[config.mk]
export PLATFORM = ihp-sg13g2
export DESIGN_NAME = fifo_sync_param
export DESIGN_NICKNAME = d
export VERILOG_FILES = /design/src/rtl/fifo_sync_param.sv
export SDC_FILE = /design/constraint.sdc
export NUM_CORES = 1
export LEC_CHECK = 0
export BUFFER_PORTS_ARGS = -buffer_cell sg13g2_buf_4
export CORE_UTILIZATION = 35
export CTS_CLUSTER_SIZE = 5
export DETAILED_ROUTE_END_ITERATION = 7
export GPL_TIMING_DRIVEN = 0
export PLACE_DENSITY_LB_ADDON = 0.12
export SETUP_SLACK_MARGIN = 0.15
export SYNTH_ARGS = -nofsm -noshare
export SYNTH_HDL_FRONTEND = slang
export SYNTH_SLANG_ARGS = --single-unit
[constraint.sdc]
create_clock -name clk -period 2.3 [get_ports clk]
set_input_delay 0.46 -clock clk [delete_from_list [all_inputs] [get_ports clk]]
set_output_delay 0.46 -clock clk [all_outputs]
set_load 0.1 [all_outputs]
[src/rtl/fifo_sync_param.sv]
// Parametrised single-clock FIFO with programmable almost-full and almost-empty
// thresholds, an occupancy count, and either a registered or a first-word-fall-through read.
module fifo_sync_param #(
  parameter int WIDTH     = 16,
  parameter int DEPTH     = 8,
  parameter int AFULL_TH  = DEPTH - 1,
  parameter int AEMPTY_TH = 1,
  parameter int FWFT      = 0
) (
  input  logic                         clk,
  input  logic                         rst_n,
  input  logic [WIDTH-1:0]             data_in,
  input  logic                         wr_en,
  input  logic                         rd_en,
  output logic [WIDTH-1:0]             data_out,
  output logic                         full,
  output logic                         almostfull,
  output logic                         empty,
  output logic                         almostempty,
  output logic                         overflow,
  output logic                         underflow,
  output logic                         wr_ack,
  output logic [$clog2(DEPTH+1)-1:0]   count
);

  localparam int CW = $clog2(DEPTH + 1);
  localparam int PW = $clog2(DEPTH);

  localparam logic [CW-1:0] DEPTH_C  = CW'(DEPTH);
  localparam logic [CW-1:0] AFULL_C  = CW'(AFULL_TH);
  localparam logic [CW-1:0] AEMPTY_C = CW'(AEMPTY_TH);
  localparam logic [PW-1:0] PTR_LAST = PW'(DEPTH - 1);

  logic [WIDTH-1:0] mem [DEPTH];

  logic [PW-1:0] wr_ptr_reg, wr_ptr_next;
  logic [PW-1:0] rd_ptr_reg, rd_ptr_next;
  logic [CW-1:0] count_reg, count_next;
  logic          overflow_reg, underflow_reg, wr_ack_reg;
  logic          wr_ok, rd_ok;

  // Flags decode the registered count only, so they move only on an edge or reset.
  always_comb begin
    full        = (count_reg == DEPTH_C);
    empty       = (count_reg == '0);
    almostfull  = (count_reg >= AFULL_C) && (count_reg < DEPTH_C);
    almostempty = (count_reg != '0) && (count_reg <= AEMPTY_C);
  end

  assign wr_ok = wr_en && !full;
  assign rd_ok = rd_en && !empty;

  // Explicit wrap compare keeps non-power-of-two depths correct.
  always_comb begin
    wr_ptr_next = wr_ptr_reg;
    rd_ptr_next = rd_ptr_reg;
    count_next  = count_reg;
    if (wr_ok) wr_ptr_next = (wr_ptr_reg == PTR_LAST) ? '0 : wr_ptr_reg + PW'(1);
    if (rd_ok) rd_ptr_next = (rd_ptr_reg == PTR_LAST) ? '0 : rd_ptr_reg + PW'(1);
    case ({wr_ok, rd_ok})
      2'b10:   count_next = count_reg + CW'(1);
      2'b01:   count_next = count_reg - CW'(1);
      default: count_next = count_reg;
    endcase
  end

  always_ff @(posedge clk or negedge rst_n) begin
    if (!rst_n) begin
      wr_ptr_reg    <= '0;
      rd_ptr_reg    <= '0;
      count_reg     <= '0;
      overflow_reg  <= 1'b0;
      underflow_reg <= 1'b0;
      wr_ack_reg    <= 1'b0;
    end else begin
      wr_ptr_reg    <= wr_ptr_next;
      rd_ptr_reg    <= rd_ptr_next;
      count_reg     <= count_next;
      overflow_reg  <= wr_en && !wr_ok;
      underflow_reg <= rd_en && !rd_ok;
      wr_ack_reg    <= wr_ok;
    end
  end

  // Storage carries no reset so it can map onto block RAM.
  always_ff @(posedge clk) begin
    if (wr_ok) mem[wr_ptr_reg] <= data_in;
  end

  generate
    if (FWFT != 0) begin : g_fwft
      assign data_out = empty ? '0 : mem[rd_ptr_reg];
    end else begin : g_std
      logic [WIDTH-1:0] data_out_reg;
      always_ff @(posedge clk or negedge rst_n) begin
        if (!rst_n)     data_out_reg <= '0;
        else if (rd_ok) data_out_reg <= mem[rd_ptr_reg];
      end
      assign data_out = data_out_reg;
    end
  endgenerate

  assign overflow  = overflow_reg;
  assign underflow = underflow_reg;
  assign wr_ack    = wr_ack_reg;
  assign count     = count_reg;

endmodule
==> out/summary.txt, run 1 <==
CLOCK NETWORK
--------------------------------------------------------------------------------------
Cts-stage hold buffer count                                                          0
Post-cts sizing count                                                                0
Post-CTS setup buffer count                                                          0
Worst-case clock buffer depth                                                        3
Clock root buffer master                                                  sg13g2_buf_8
TritonCTS clock tree                                                             built
CTS buffer count                                                                    49
Clock tree sinks                                                                   157
Clock transition at the registers of the reported paths                        0.03 ns
Number of H-tree levels                                                              5
Worst-Skew Late Latency                                                        0.37 ns

DIE
--------------------------------------------------------------------------------------
Total die area                                                              0.0539 mm2
Die boundary height                                                             232 um
Die width                                                                       232 um
I/O Pins                                                                            47
Placeable core region                                                       0.0379 mm2
# rows                                                                              51
Number of well taps                                                                  0
Initial cell density of the core                                                 35.9%

WORST SETUP PATH
--------------------------------------------------------------------------------------
Kind of cell adding the most delay to the critical path                   buffers and inverters
Sort of element at the end of the critical path                               register
Type of the worst setup path                                                   reg2reg
Stage delay of the slowest cell on the critical path                           0.34 ns
Nature of the critical path startpoint                                        register
Cell Chain, Critical Path                                                 buf_16 -> buf_1 -> or2_2 -> o21ai_1 -> buf_4 -> nor4_2 -> buf_4 -> buf_8 -> buf_1 -> mux2_1
Worst-path maximum fanout                                                            8
Library cell contributing the largest single delay on the critical path   sg13g2_buf_1
Number of logic stages on the critical path including buffering                     10
Data arrival time of the critical path                                         2.16 ns
Worst EP required                                                              2.55 ns
Critical path buffer and inverter count                                              6
R2R cell count                                                                      10

TIMING
--------------------------------------------------------------------------------------
Number of endpoints with negative hold slack in the final report                     0
Final setup skew                                                            0.00473 ns
PnR worst setup slack                                                         0.385 ns
Slew at the pin with the worst max-slew slack                                 0.531 ns
Period utilisation layout                                                        83.3%
Setup repair after global routing missed its margin                              false
Shortest period the worst path allows                                          1.92 ns
Setup TNS Final                                                                   0 ns
Tightest slew margin relative to the limit                                       78.8%
Pins over their fanout limit                                                         1
Top achievable clock speed                                                   0.522 GHz
Pins Over Slew Limit                                                                 0
Final Setup Violations                                                               0

FINAL LAYOUT
--------------------------------------------------------------------------------------
Diodes inserted                                                                      0
Layout Utilization                                                               44.2%
Fraction of layout instances using a drive strength above 1                      13.9%
Count of non-filler cells in the finished layout                                   833
Layout-stage area growth over the synthesis result                               23.2%
Count of nets after finishing                                                      852
Number of flip-flops in the largest register                                       128

SYNTHESIS
--------------------------------------------------------------------------------------
Post-synthesis cell area                                                    0.0136 mm2
Top cells by area, synth                                                  sg13g2_dfrbpq_1 (56%), sg13g2_mux2_1 (17%), sg13g2_o21ai_1 (5.6%)
Yosys warning count                                                                  1
Top-area cell type share of the netlist area                                     56.5%
Synthesized netlist cell count                                                     588
Sequential element share of the synthesized area                                 56.5%
Synthesized flop and latch total                                                   157
Post-synth cell types                                                               28
Average instance area after synthesis                                         23.2 um2
Library cell with the largest summed area after synthesis                 sg13g2_dfrbpq_1

POWER AND IR DROP
--------------------------------------------------------------------------------------
Total leakage power                                                            1450 nW
Power density of the placed cells                                           792 mW/mm2
Peak supply drop                                                              0.0105 V

ROUTING
--------------------------------------------------------------------------------------
Residual antenna-violating net count after detailed routing                          0
Mean routed wirelength per cell                                                34.1 um
Count of vias placed by the detailed router                                      4,870
DRC violations left                                                                  0
Final wirelength                                                             28,400 um
Drt first-iter violations                                                          229
DR vias/cell                                                                      5.85
Detailed-router iteration count before antenna repair                                4

GRT
--------------------------------------------------------------------------------------
Total congestion overflow after global routing                                       0
Vias in the first global route                                                   5,363
Pin count of the biggest net entering global routing                                17
Number of antenna violations at the first check in global routing                    0
GRT Overall Usage                                                                7.18%
First-pass GRT wire length                                                   42,300 um

PLACED DESIGN
--------------------------------------------------------------------------------------
DPL Wire Length                                                              20,600 um
Global placement routability congestion                                          0.459
Placed cell count                                                                  781
Number of port buffers                                                              29
Post-Place Setup Slack                                                        0.385 ns

WORST HOLD PATH
--------------------------------------------------------------------------------------
Worst Hold Depth                                                                     3
Hold Crit Class                                                                 in2reg

OUTCOME
--------------------------------------------------------------------------------------
Status                                                                    complete, but fails checks
Violations in the final reports                                           max-fanout violations

RUN
--------------------------------------------------------------------------------------
Maxcap violations                                                                    0

## where the power goes
group / switching [mW] / internal, mW
combinational: 2.25 / 2.03
clock: 0.935 / 2.07
sequential: 0.444 / 5.55
total: 3.63 / 9.65
## per-stage QoR
step	hold WS, ns	power [mW]	cell area (um2)
2_1_floorplan	0.297	9.07	14600
3_3_place_gp	0.275	10.1	15000
3_5_place_dp	0.281	10.3	15200
4_1_cts	0.238	13.3	16800
5_1_grt	0.240	13.9	16800
6_report	0.261	13.3	16800
## final timing paths
| kind | startpoint | to | slack (ns) |
|---|---|---|---|
| max in group asynchronous | rst_n | data_out[15] | 1.34 |
| setup / recovery | count[1] | mem[0][10] | 0.38 |
| setup reg to reg | count[1] | mem[0][10] | 0.38 |
| hold reg to reg | data_out[15] | data_out[15] | 0.28 |
| min in group asynchronous | rst_n | data_out[8] | 0.45 |
| hold / removal | wr_en | overflow | 0.26 |
## logic make-up after synthesis
family / synth area share [%]
other cells: 0.0533
xor+xnor: 0.853
buf+inv: 6.94
flops: 56.5
mux: 21.7
compound gates: 6.04
simple gates: 7.94
## cell usage after synthesis
| library cell | n |
|---|---|
| sg13g2_or2_1 | 2 |
| sg13g2_buf_4 | 5 |
| sg13g2_buf_1 | 33 |
| sg13g2_xnor2_1 | 8 |
| sg13g2_o21ai_1 | 84 |
| sg13g2_nor3_1 | 1 |
| sg13g2_mux2_1 | 129 |
| sg13g2_inv_8 | 1 |
| sg13g2_a221oi_1 | 1 |
| sg13g2_tiehi | 1 |
| sg13g2_nand3_1 | 5 |
| sg13g2_mux4_1 | 16 |
| sg13g2_buf_8 | 12 |
| sg13g2_nor4_2 | 4 |
| sg13g2_nand4_1 | 4 |
| sg13g2_dfrbpq_1 | 157 |
| sg13g2_nor4_1 | 2 |
| sg13g2_or2_2 | 1 |
| sg13g2_and4_1 | 1 |
| sg13g2_inv_1 | 6 |
| sg13g2_and2_1 | 1 |
| sg13g2_nor2b_1 | 3 |
| sg13g2_a21oi_1 | 5 |
| sg13g2_nand2b_1 | 66 |
| sg13g2_buf_16 | 5 |
| sg13g2_nor2_1 | 8 |
| sg13g2_buf_2 | 8 |
| sg13g2_nand2_1 | 19 |
## tightest hold or removal path: cells and delay by family
| kind | cells | cell delay [ns] |
|---|---|---|
| buffers and inverters | 2 | 0.10 |
| and+or+nand+nor | 1 | 0.04 |
## per-layer routing
metal   vias up  track usage (%)  wire length [um]
Metal1     2555                -                 -
Metal2     2245             16.9             14600
Metal3       66             12.2             13400
Metal4        4           0.0968               383
Metal5        -                0                 9
## layout by cell type (no fill, tap or decap), drive strengths merged, types with 4 or more instances in the layout
| cell | netlist | layout |
|---|---|---|
| nor4 | 6 | 6 |
| mux4 | 16 | 16 |
| nand4 | 4 | 4 |
| xnor2 | 8 | 8 |
| a21oi | 5 | 5 |
| nand3 | 5 | 5 |
| o21ai | 84 | 84 |
| tiehi | 1 | 128 |
| nor2 | 8 | 8 |
| buf | 63 | 178 |
| nand2 | 19 | 19 |
| mux2 | 129 | 129 |
| dfrbpq | 157 | 157 |
| inv | 7 | 10 |
| nand2b | 66 | 66 |
## layout make-up
type	count	area [um2]
timing repair buffer	66	689
buffer	63	894
inverter	7	50.8
fill	2200	21200
clock buffer	49	1500
clock inverter	3	16.3
tie	128	929
sequential	157	7690
multi-input combinational	360	4990
Power figures use the tool's default switching activity.
==> inputs of run 2 (changes only) <==
clock period = 1.8 ns   (was 2.3 ns; I/O delays follow)
==> out/summary.txt, run 2 (same netlist as run 1, synthesis figures left out) <==
ROUTING
--------------------------------------------------------------------------------
Final wirelength                                                       28,800 um
DR vias/cell                                                                5.90
Mean routed wirelength per cell                                          34.4 um
Wire length on Metal2                                                  15,100 um
DRC violations left                                                            0
Topmost layer with routed signal wires                                    Metal4
Detail Route Metal4 WL                                                    276 um
Detailed-router iteration count before antenna repair                          4
Residual antenna-violating net count after detailed routing                    0
Metal3 WL post-DR                                                      13,400 um
Count of vias placed by the detailed router                                4,941
Drt first-iter violations                                                    197

FINAL LAYOUT
--------------------------------------------------------------------------------
Most used cells in the layout excluding fill and tap cells          sg13g2_dfrbpq_1 (153), sg13g2_mux2_1 (129), sg13g2_tiehi (128)
Cell area after layout                                                0.0171 mm2
Fraction of layout instances using a drive strength above 1                18.0%
Diodes inserted                                                                0
Most common library cell in the layout ignoring fill and taps       sg13g2_dfrbpq_1
Count of nets after finishing                                                855
Number of flip-flops in the largest register                                 128
Count of fill cells added during filler insertion                          2,200
Layout-stage area growth over the synthesis result                         25.4%

WORST SETUP PATH
--------------------------------------------------------------------------------
Data arrival time of the critical path                                   1.19 ns
Worst R2R Start                                                     rd_ptr_reg[1]
Worst EP required                                                        1.44 ns
R2R cell count                                                                 6
Capture instance of the worst register-to-register path              data_out[0]
Nature of the critical path startpoint                                  register
Worst-path maximum fanout                                                      8
Type of the worst setup path                                             reg2out
Sort of element at the end of the critical path                      output port
FF-to-FF setup slack                                                     0.26 ns

GRT
--------------------------------------------------------------------------------
Number of antenna violations at the first check in global routing              0
First-pass GRT wire length                                             42,200 um
Pin count of the biggest net entering global routing                          17
GRT Overall Usage                                                          7.20%
Vias in the first global route                                             5,326
Total congestion overflow after global routing                                 0

OUTCOME
--------------------------------------------------------------------------------
Violations in the final reports                                     max-fanout violations
Status                                                              complete, but fails checks

POWER AND IR DROP
--------------------------------------------------------------------------------
Design Power                                                             17.1 mW
Power density of the placed cells                                    1000 mW/mm2
Portion of total power attributed to sequential cells                      44.7%
Part of the total power dissipated in combinational logic                  32.8%
Total leakage power                                                      1430 nW
Net switching fraction of the power                                        27.2%
Int Power                                                                12.5 mW
Clock network fraction of design power                                     22.4%
Net load switching power                                                 4.67 mW
Peak supply drop                                                        0.0107 V

RUN
--------------------------------------------------------------------------------
Maxcap violations                                                              0

CLOCK NETWORK
--------------------------------------------------------------------------------
Worst-case clock buffer depth                                                  3
Clock root buffer master                                            sg13g2_buf_8
Clock tree sinks                                                             157
CTS buffer count                                                              49
Cts-stage hold buffer count                                                    0
Worst-Skew Late Latency                                                  0.38 ns
Clock transition at the registers of the reported paths                  0.02 ns
TritonCTS clock tree                                                       built
Number of H-tree levels                                                        5

TIMING
--------------------------------------------------------------------------------
Final setup skew                                                      0.00514 ns
Setup repair after global routing missed its margin                        false
Number of endpoints with negative hold slack in the final report               0
Slew at the pin with the worst max-slew slack                           0.400 ns
Final Setup Violations                                                         0
Top achievable clock speed                                             0.647 GHz
Tightest slew margin relative to the limit                                 84.1%
Pins Over Slew Limit                                                           0
Shortest period the worst path allows                                    1.55 ns
Period utilisation layout                                                  85.8%
Pins over their fanout limit                                                   1

DIE
--------------------------------------------------------------------------------
I/O Pins                                                                      47
Total die area                                                        0.0539 mm2
# rows                                                                        51
Die width                                                                 232 um
Placeable core region                                                 0.0379 mm2
Number of well taps                                                            0
Die boundary height                                                       232 um
Initial cell density of the core                                           35.9%

WORST HOLD PATH
--------------------------------------------------------------------------------
Worst Hold Depth                                                               3
Startpoint of the worst hold path                                          wr_en
Worst hold path endpoint                                                overflow
Hold Crit Class                                                           in2reg

PLACED DESIGN
--------------------------------------------------------------------------------
Placed cell areas                                                     0.0154 mm2
Number of port buffers                                                        29
DPL Wire Length                                                        20,700 um
Global placement routability congestion                                    0.454

## run 2: cell types whose count changed in the layout (fill, tap and decap cells not counted), sizes merged
cell  change
buf       +4
## run 2: area by class of cell
class / instances / area [um2] / share of cell area [%]
tie cells: 128 / 929 / 5.44
multi-input cells: 360 / 5040 / 29.5
plain buffers: 63 / 982 / 5.75
repair buffers: 69 / 838 / 4.91
flip-flops and latches: 157 / 7700 / 45.1
clock buffers: 50 / 1510 / 8.86
inverters: 7 / 52.6 / 0.308
clock inverters: 3 / 16.3 / 0.0957
## run 2: how the worst max path moves through the flow
stage | startpoint | endpoint | depth (start not counted)
after floorplan | count[1] | data_out[0] | 7
after global placement | rd_ptr_reg[2] | data_out[0] | 4
after detailed placement | rd_ptr_reg[1] | data_out[0] | 6
after CTS | rd_ptr_reg[0] | data_out[0] | 8
after global routing | rd_ptr_reg[2] | data_out[0] | 5
final | count[0] | almostempty | 5
## run 2: power by group through the flow
stage / sequential (mW) / clock (mW) / combinational, mW
global route: 7.80 / 4.06 / 6.05
global placement: 7.66 / 0 / 5.33
finish: 7.67 / 3.85 / 5.63
floorplan: 8.23 / 0 / 3.44
detailed placement: 7.71 / 0 / 5.56
CTS: 7.68 / 3.89 / 5.61
## run 2: layer usage
layer   vias up  global-route usage [%]
Metal3       53                    12.1
Metal5        -                       0
Metal1     2560                       -
Metal2     2328                    17.2
Metal4        0                       0
## run 2: timing repair
item                                    in CTS  in global routing
endpoints found under the setup margin      74                 73
pin swaps                                    1                  2
gates resized for setup                     18                 16
gates cloned                                 0                  0
setup buffers                                0                  3
## run 2: critical path, stage by stage (launching register included)
cell and delay [ns]:
sg13g2_dfrbpq_2 0.20, sg13g2_buf_4 0.10, sg13g2_buf_2 0.12, sg13g2_inv_2 0.07
sg13g2_nor4_2 0.17, sg13g2_buf_8 0.15
## run 2: metrics by stage
step	instances	setup WS [ns]	setup TNS, ns	hold slack [ns]	utilization (%)
final	837	0.255	0	0.157	45.0
after global routing	837	0.154	0	0.128	45.0
after CTS	834	0.149	0	0.133	44.6
after detailed placement	781	-0.139	-2.61	0.280	40.5
after global placement	744	0.406	0	0.277	39.8
after floorplan	715	0.0123	0	0.297	-
==> inputs of run 3 (changes only) <==
MAX_ROUTING_LAYER = Metal4   (was unset)
clock period = 1.7 ns   (was 1.8 ns; I/O delays follow)
==> out/summary.txt, run 3 (same netlist as run 1, synthesis figures left out) <==
ROUTING
--------------------------------------------------------------------------------------
Drt first-iter violations                                                          204
Metal3 WL post-DR                                                            13,800 um
Mean routed wirelength per cell                                                34.1 um
Residual antenna-violating net count after detailed routing                          0
Final wirelength                                                             29,400 um
Detail Route Metal4 WL                                                          236 um
Detailed-router iteration count before antenna repair                                4
DR vias/cell                                                                      5.79
Count of vias placed by the detailed router                                      4,994
DRC violations left                                                                  0
Topmost layer with routed signal wires                                          Metal4
Wire length on Metal2                                                        15,400 um

CLOCK NETWORK
--------------------------------------------------------------------------------------
TritonCTS clock tree                                                             built
Worst-Skew Late Latency                                                        0.37 ns
CTS buffer count                                                                    49
Number of H-tree levels                                                              5
Clock root buffer master                                                  sg13g2_buf_8
Worst-case clock buffer depth                                                        3
Clock transition at the registers of the reported paths                        0.03 ns
Cts-stage hold buffer count                                                          0
Clock tree sinks                                                                   157

FINAL LAYOUT
--------------------------------------------------------------------------------------
Count of fill cells added during filler insertion                                2,161
Most used cells in the layout excluding fill and tap cells                sg13g2_dfrbpq_1 (153), sg13g2_mux2_1 (129), sg13g2_tiehi (128)
Layout-stage area growth over the synthesis result                               27.4%
Diodes inserted                                                                      0
Number of flip-flops in the largest register                                       128
Most common library cell in the layout ignoring fill and taps             sg13g2_dfrbpq_1
Count of nets after finishing                                                      882
Fraction of layout instances using a drive strength above 1                      18.5%

WORST SETUP PATH
--------------------------------------------------------------------------------------
Capture instance of the worst register-to-register path                     mem[3][13]
Worst-path maximum fanout                                                            8
Stage delay of the slowest cell on the critical path                           0.20 ns
Data arrival time of the critical path                                         1.73 ns
R2R cell count                                                                      10
FF-to-FF setup slack                                                           0.22 ns
Top cell by count, worst path                                             sg13g2_buf_4
Nature of the critical path startpoint                                        register
Cell Chain, Critical Path                                                 buf_16 -> buf_4 -> or2_2 -> o21ai_1 -> buf_4 -> inv_8 -> nand4_1 -> buf_8 -> buf_1 -> mux2_1
Worst R2R Start                                                               count[1]
Library cell contributing the largest single delay on the critical path   sg13g2_dfrbpq_2
Sort of element at the end of the critical path                               register
Worst EP required                                                              1.95 ns
Type of the worst setup path                                                   reg2reg

RUN
--------------------------------------------------------------------------------------
Maxcap violations                                                                    0

PLACED DESIGN
--------------------------------------------------------------------------------------
Global placement routability congestion                                          0.561
Number of port buffers                                                              29
DPL Wire Length                                                              20,900 um

POWER AND IR DROP
--------------------------------------------------------------------------------------
Total leakage power                                                            1430 nW
Peak supply drop                                                              0.0207 V
Design Power                                                                   18.3 mW
Power density of the placed cells                                          1060 mW/mm2

GRT
--------------------------------------------------------------------------------------
GRT Overall Usage                                                                10.1%
Number of antenna violations at the first check in global routing                    0
Vias in the first global route                                                   5,356
First-pass GRT wire length                                                   42,600 um
Pin count of the biggest net entering global routing                                17
Total congestion overflow after global routing                                       0

DIE
--------------------------------------------------------------------------------------
Die width                                                                       232 um
Number of well taps                                                                  0
Die boundary height                                                             232 um
I/O Pins                                                                            47
Initial cell density of the core                                                 35.9%
Placeable core region                                                       0.0379 mm2
Total die area                                                              0.0539 mm2
# rows                                                                              51

OUTCOME
--------------------------------------------------------------------------------------
Violations in the final reports                                           max-fanout violations
Status                                                                    complete, but fails checks

TIMING
--------------------------------------------------------------------------------------
Pins Over Slew Limit                                                                 0
Shortest period the worst path allows                                          1.48 ns
Number of endpoints with negative hold slack in the final report                     0
Slew at the pin with the worst max-slew slack                                 0.364 ns
Setup repair after global routing missed its margin                               true
Pins over their fanout limit                                                         1
Worst hold slack                                                              0.139 ns
Top achievable clock speed                                                   0.674 GHz
Period utilisation layout                                                        87.2%
Final Setup Violations                                                               0
Final setup skew                                                            0.00418 ns
Tightest slew margin relative to the limit                                       85.5%

WORST HOLD PATH
--------------------------------------------------------------------------------------
Startpoint of the worst hold path                                                wr_en
Worst hold path endpoint                                                      overflow
Worst Hold Depth                                                                     3
Hold Crit Class                                                                 in2reg

[run 3: worst max-delay path by stage]
| stage | from | endpoint | slack [ns] | cells past startpoint |
|---|---|---|---|---|
| global placement | rd_ptr_reg[2] | data_out[0] | 0.34 | 4 |
| CTS | count[1] | mem[4][14] | 0.16 | 10 |
| floorplan | count[1] | data_out[0] | -0.09 | 7 |
| finish | count[1] | mem[3][13] | 0.22 | 10 |
| detailed placement | rd_ptr_reg[1] | data_out[1] | -0.23 | 6 |
| global route | rd_ptr_reg[0] | data_out[15] | 0.14 | 8 |
[run 3: power breakdown]
| part | total, mW | switching [mW] | internal (mW) |
|---|---|---|---|
| registers | 8.12 | 0.604 | 7.52 |
| clock network | 4.05 | 1.26 | 2.79 |
| logic | 6.14 | 3.15 | 2.99 |
| total | 18.3 | 5.01 | 13.3 |
[run 3: cell type report]
type	count	area [um2]	area share (%)
flip-flops and latches	157	7700	44.4
multi-input cells	360	5040	29.1
clock buffers	49	1500	8.67
repair buffers	96	1110	6.39
plain buffers	63	991	5.71
tie cells	128	929	5.36
inverters	7	56.2	0.324
clock inverters	3	16.3	0.0942
[run 3: what timing repair did]
action | CTS | global route
cloned | 0 | 0
pin swaps | 1 | 4
endpoints found under the setup margin | 78 | 83
endpoints found under the hold margin | 0 | 0
resized for setup | 35 | 14
setup buffers | 3 | 28
[run 3: metal layers]
metal,vias up,track usage (%)
Metal4,0,0.161
Metal5,-,-
Metal2,2336,17.0
Metal1,2618,-
Metal3,40,12.3
[run 3: critical path, delay by kind of cell (launching register included)]
family	cells	cell delay, ns
simple gates	2	0.22
flops	1	0.20
compound gates	1	0.11
buf+inv	6	0.63
mux	1	0.20
[run 3: through the flow]
step	std cells	area, um2	setup slack (ns)	setup TNS, ns	util (%)
2_1_floorplan	715	14700	-0.0877	-1.30	-
3_3_place_gp	744	15100	0.342	0	39.8
3_5_place_dp	780	15400	-0.231	-9.49	40.5
4_1_cts	835	17100	0.156	0	45.0
5_1_grt	863	17300	0.140	0	45.7
6_report	863	17300	0.217	0	45.7
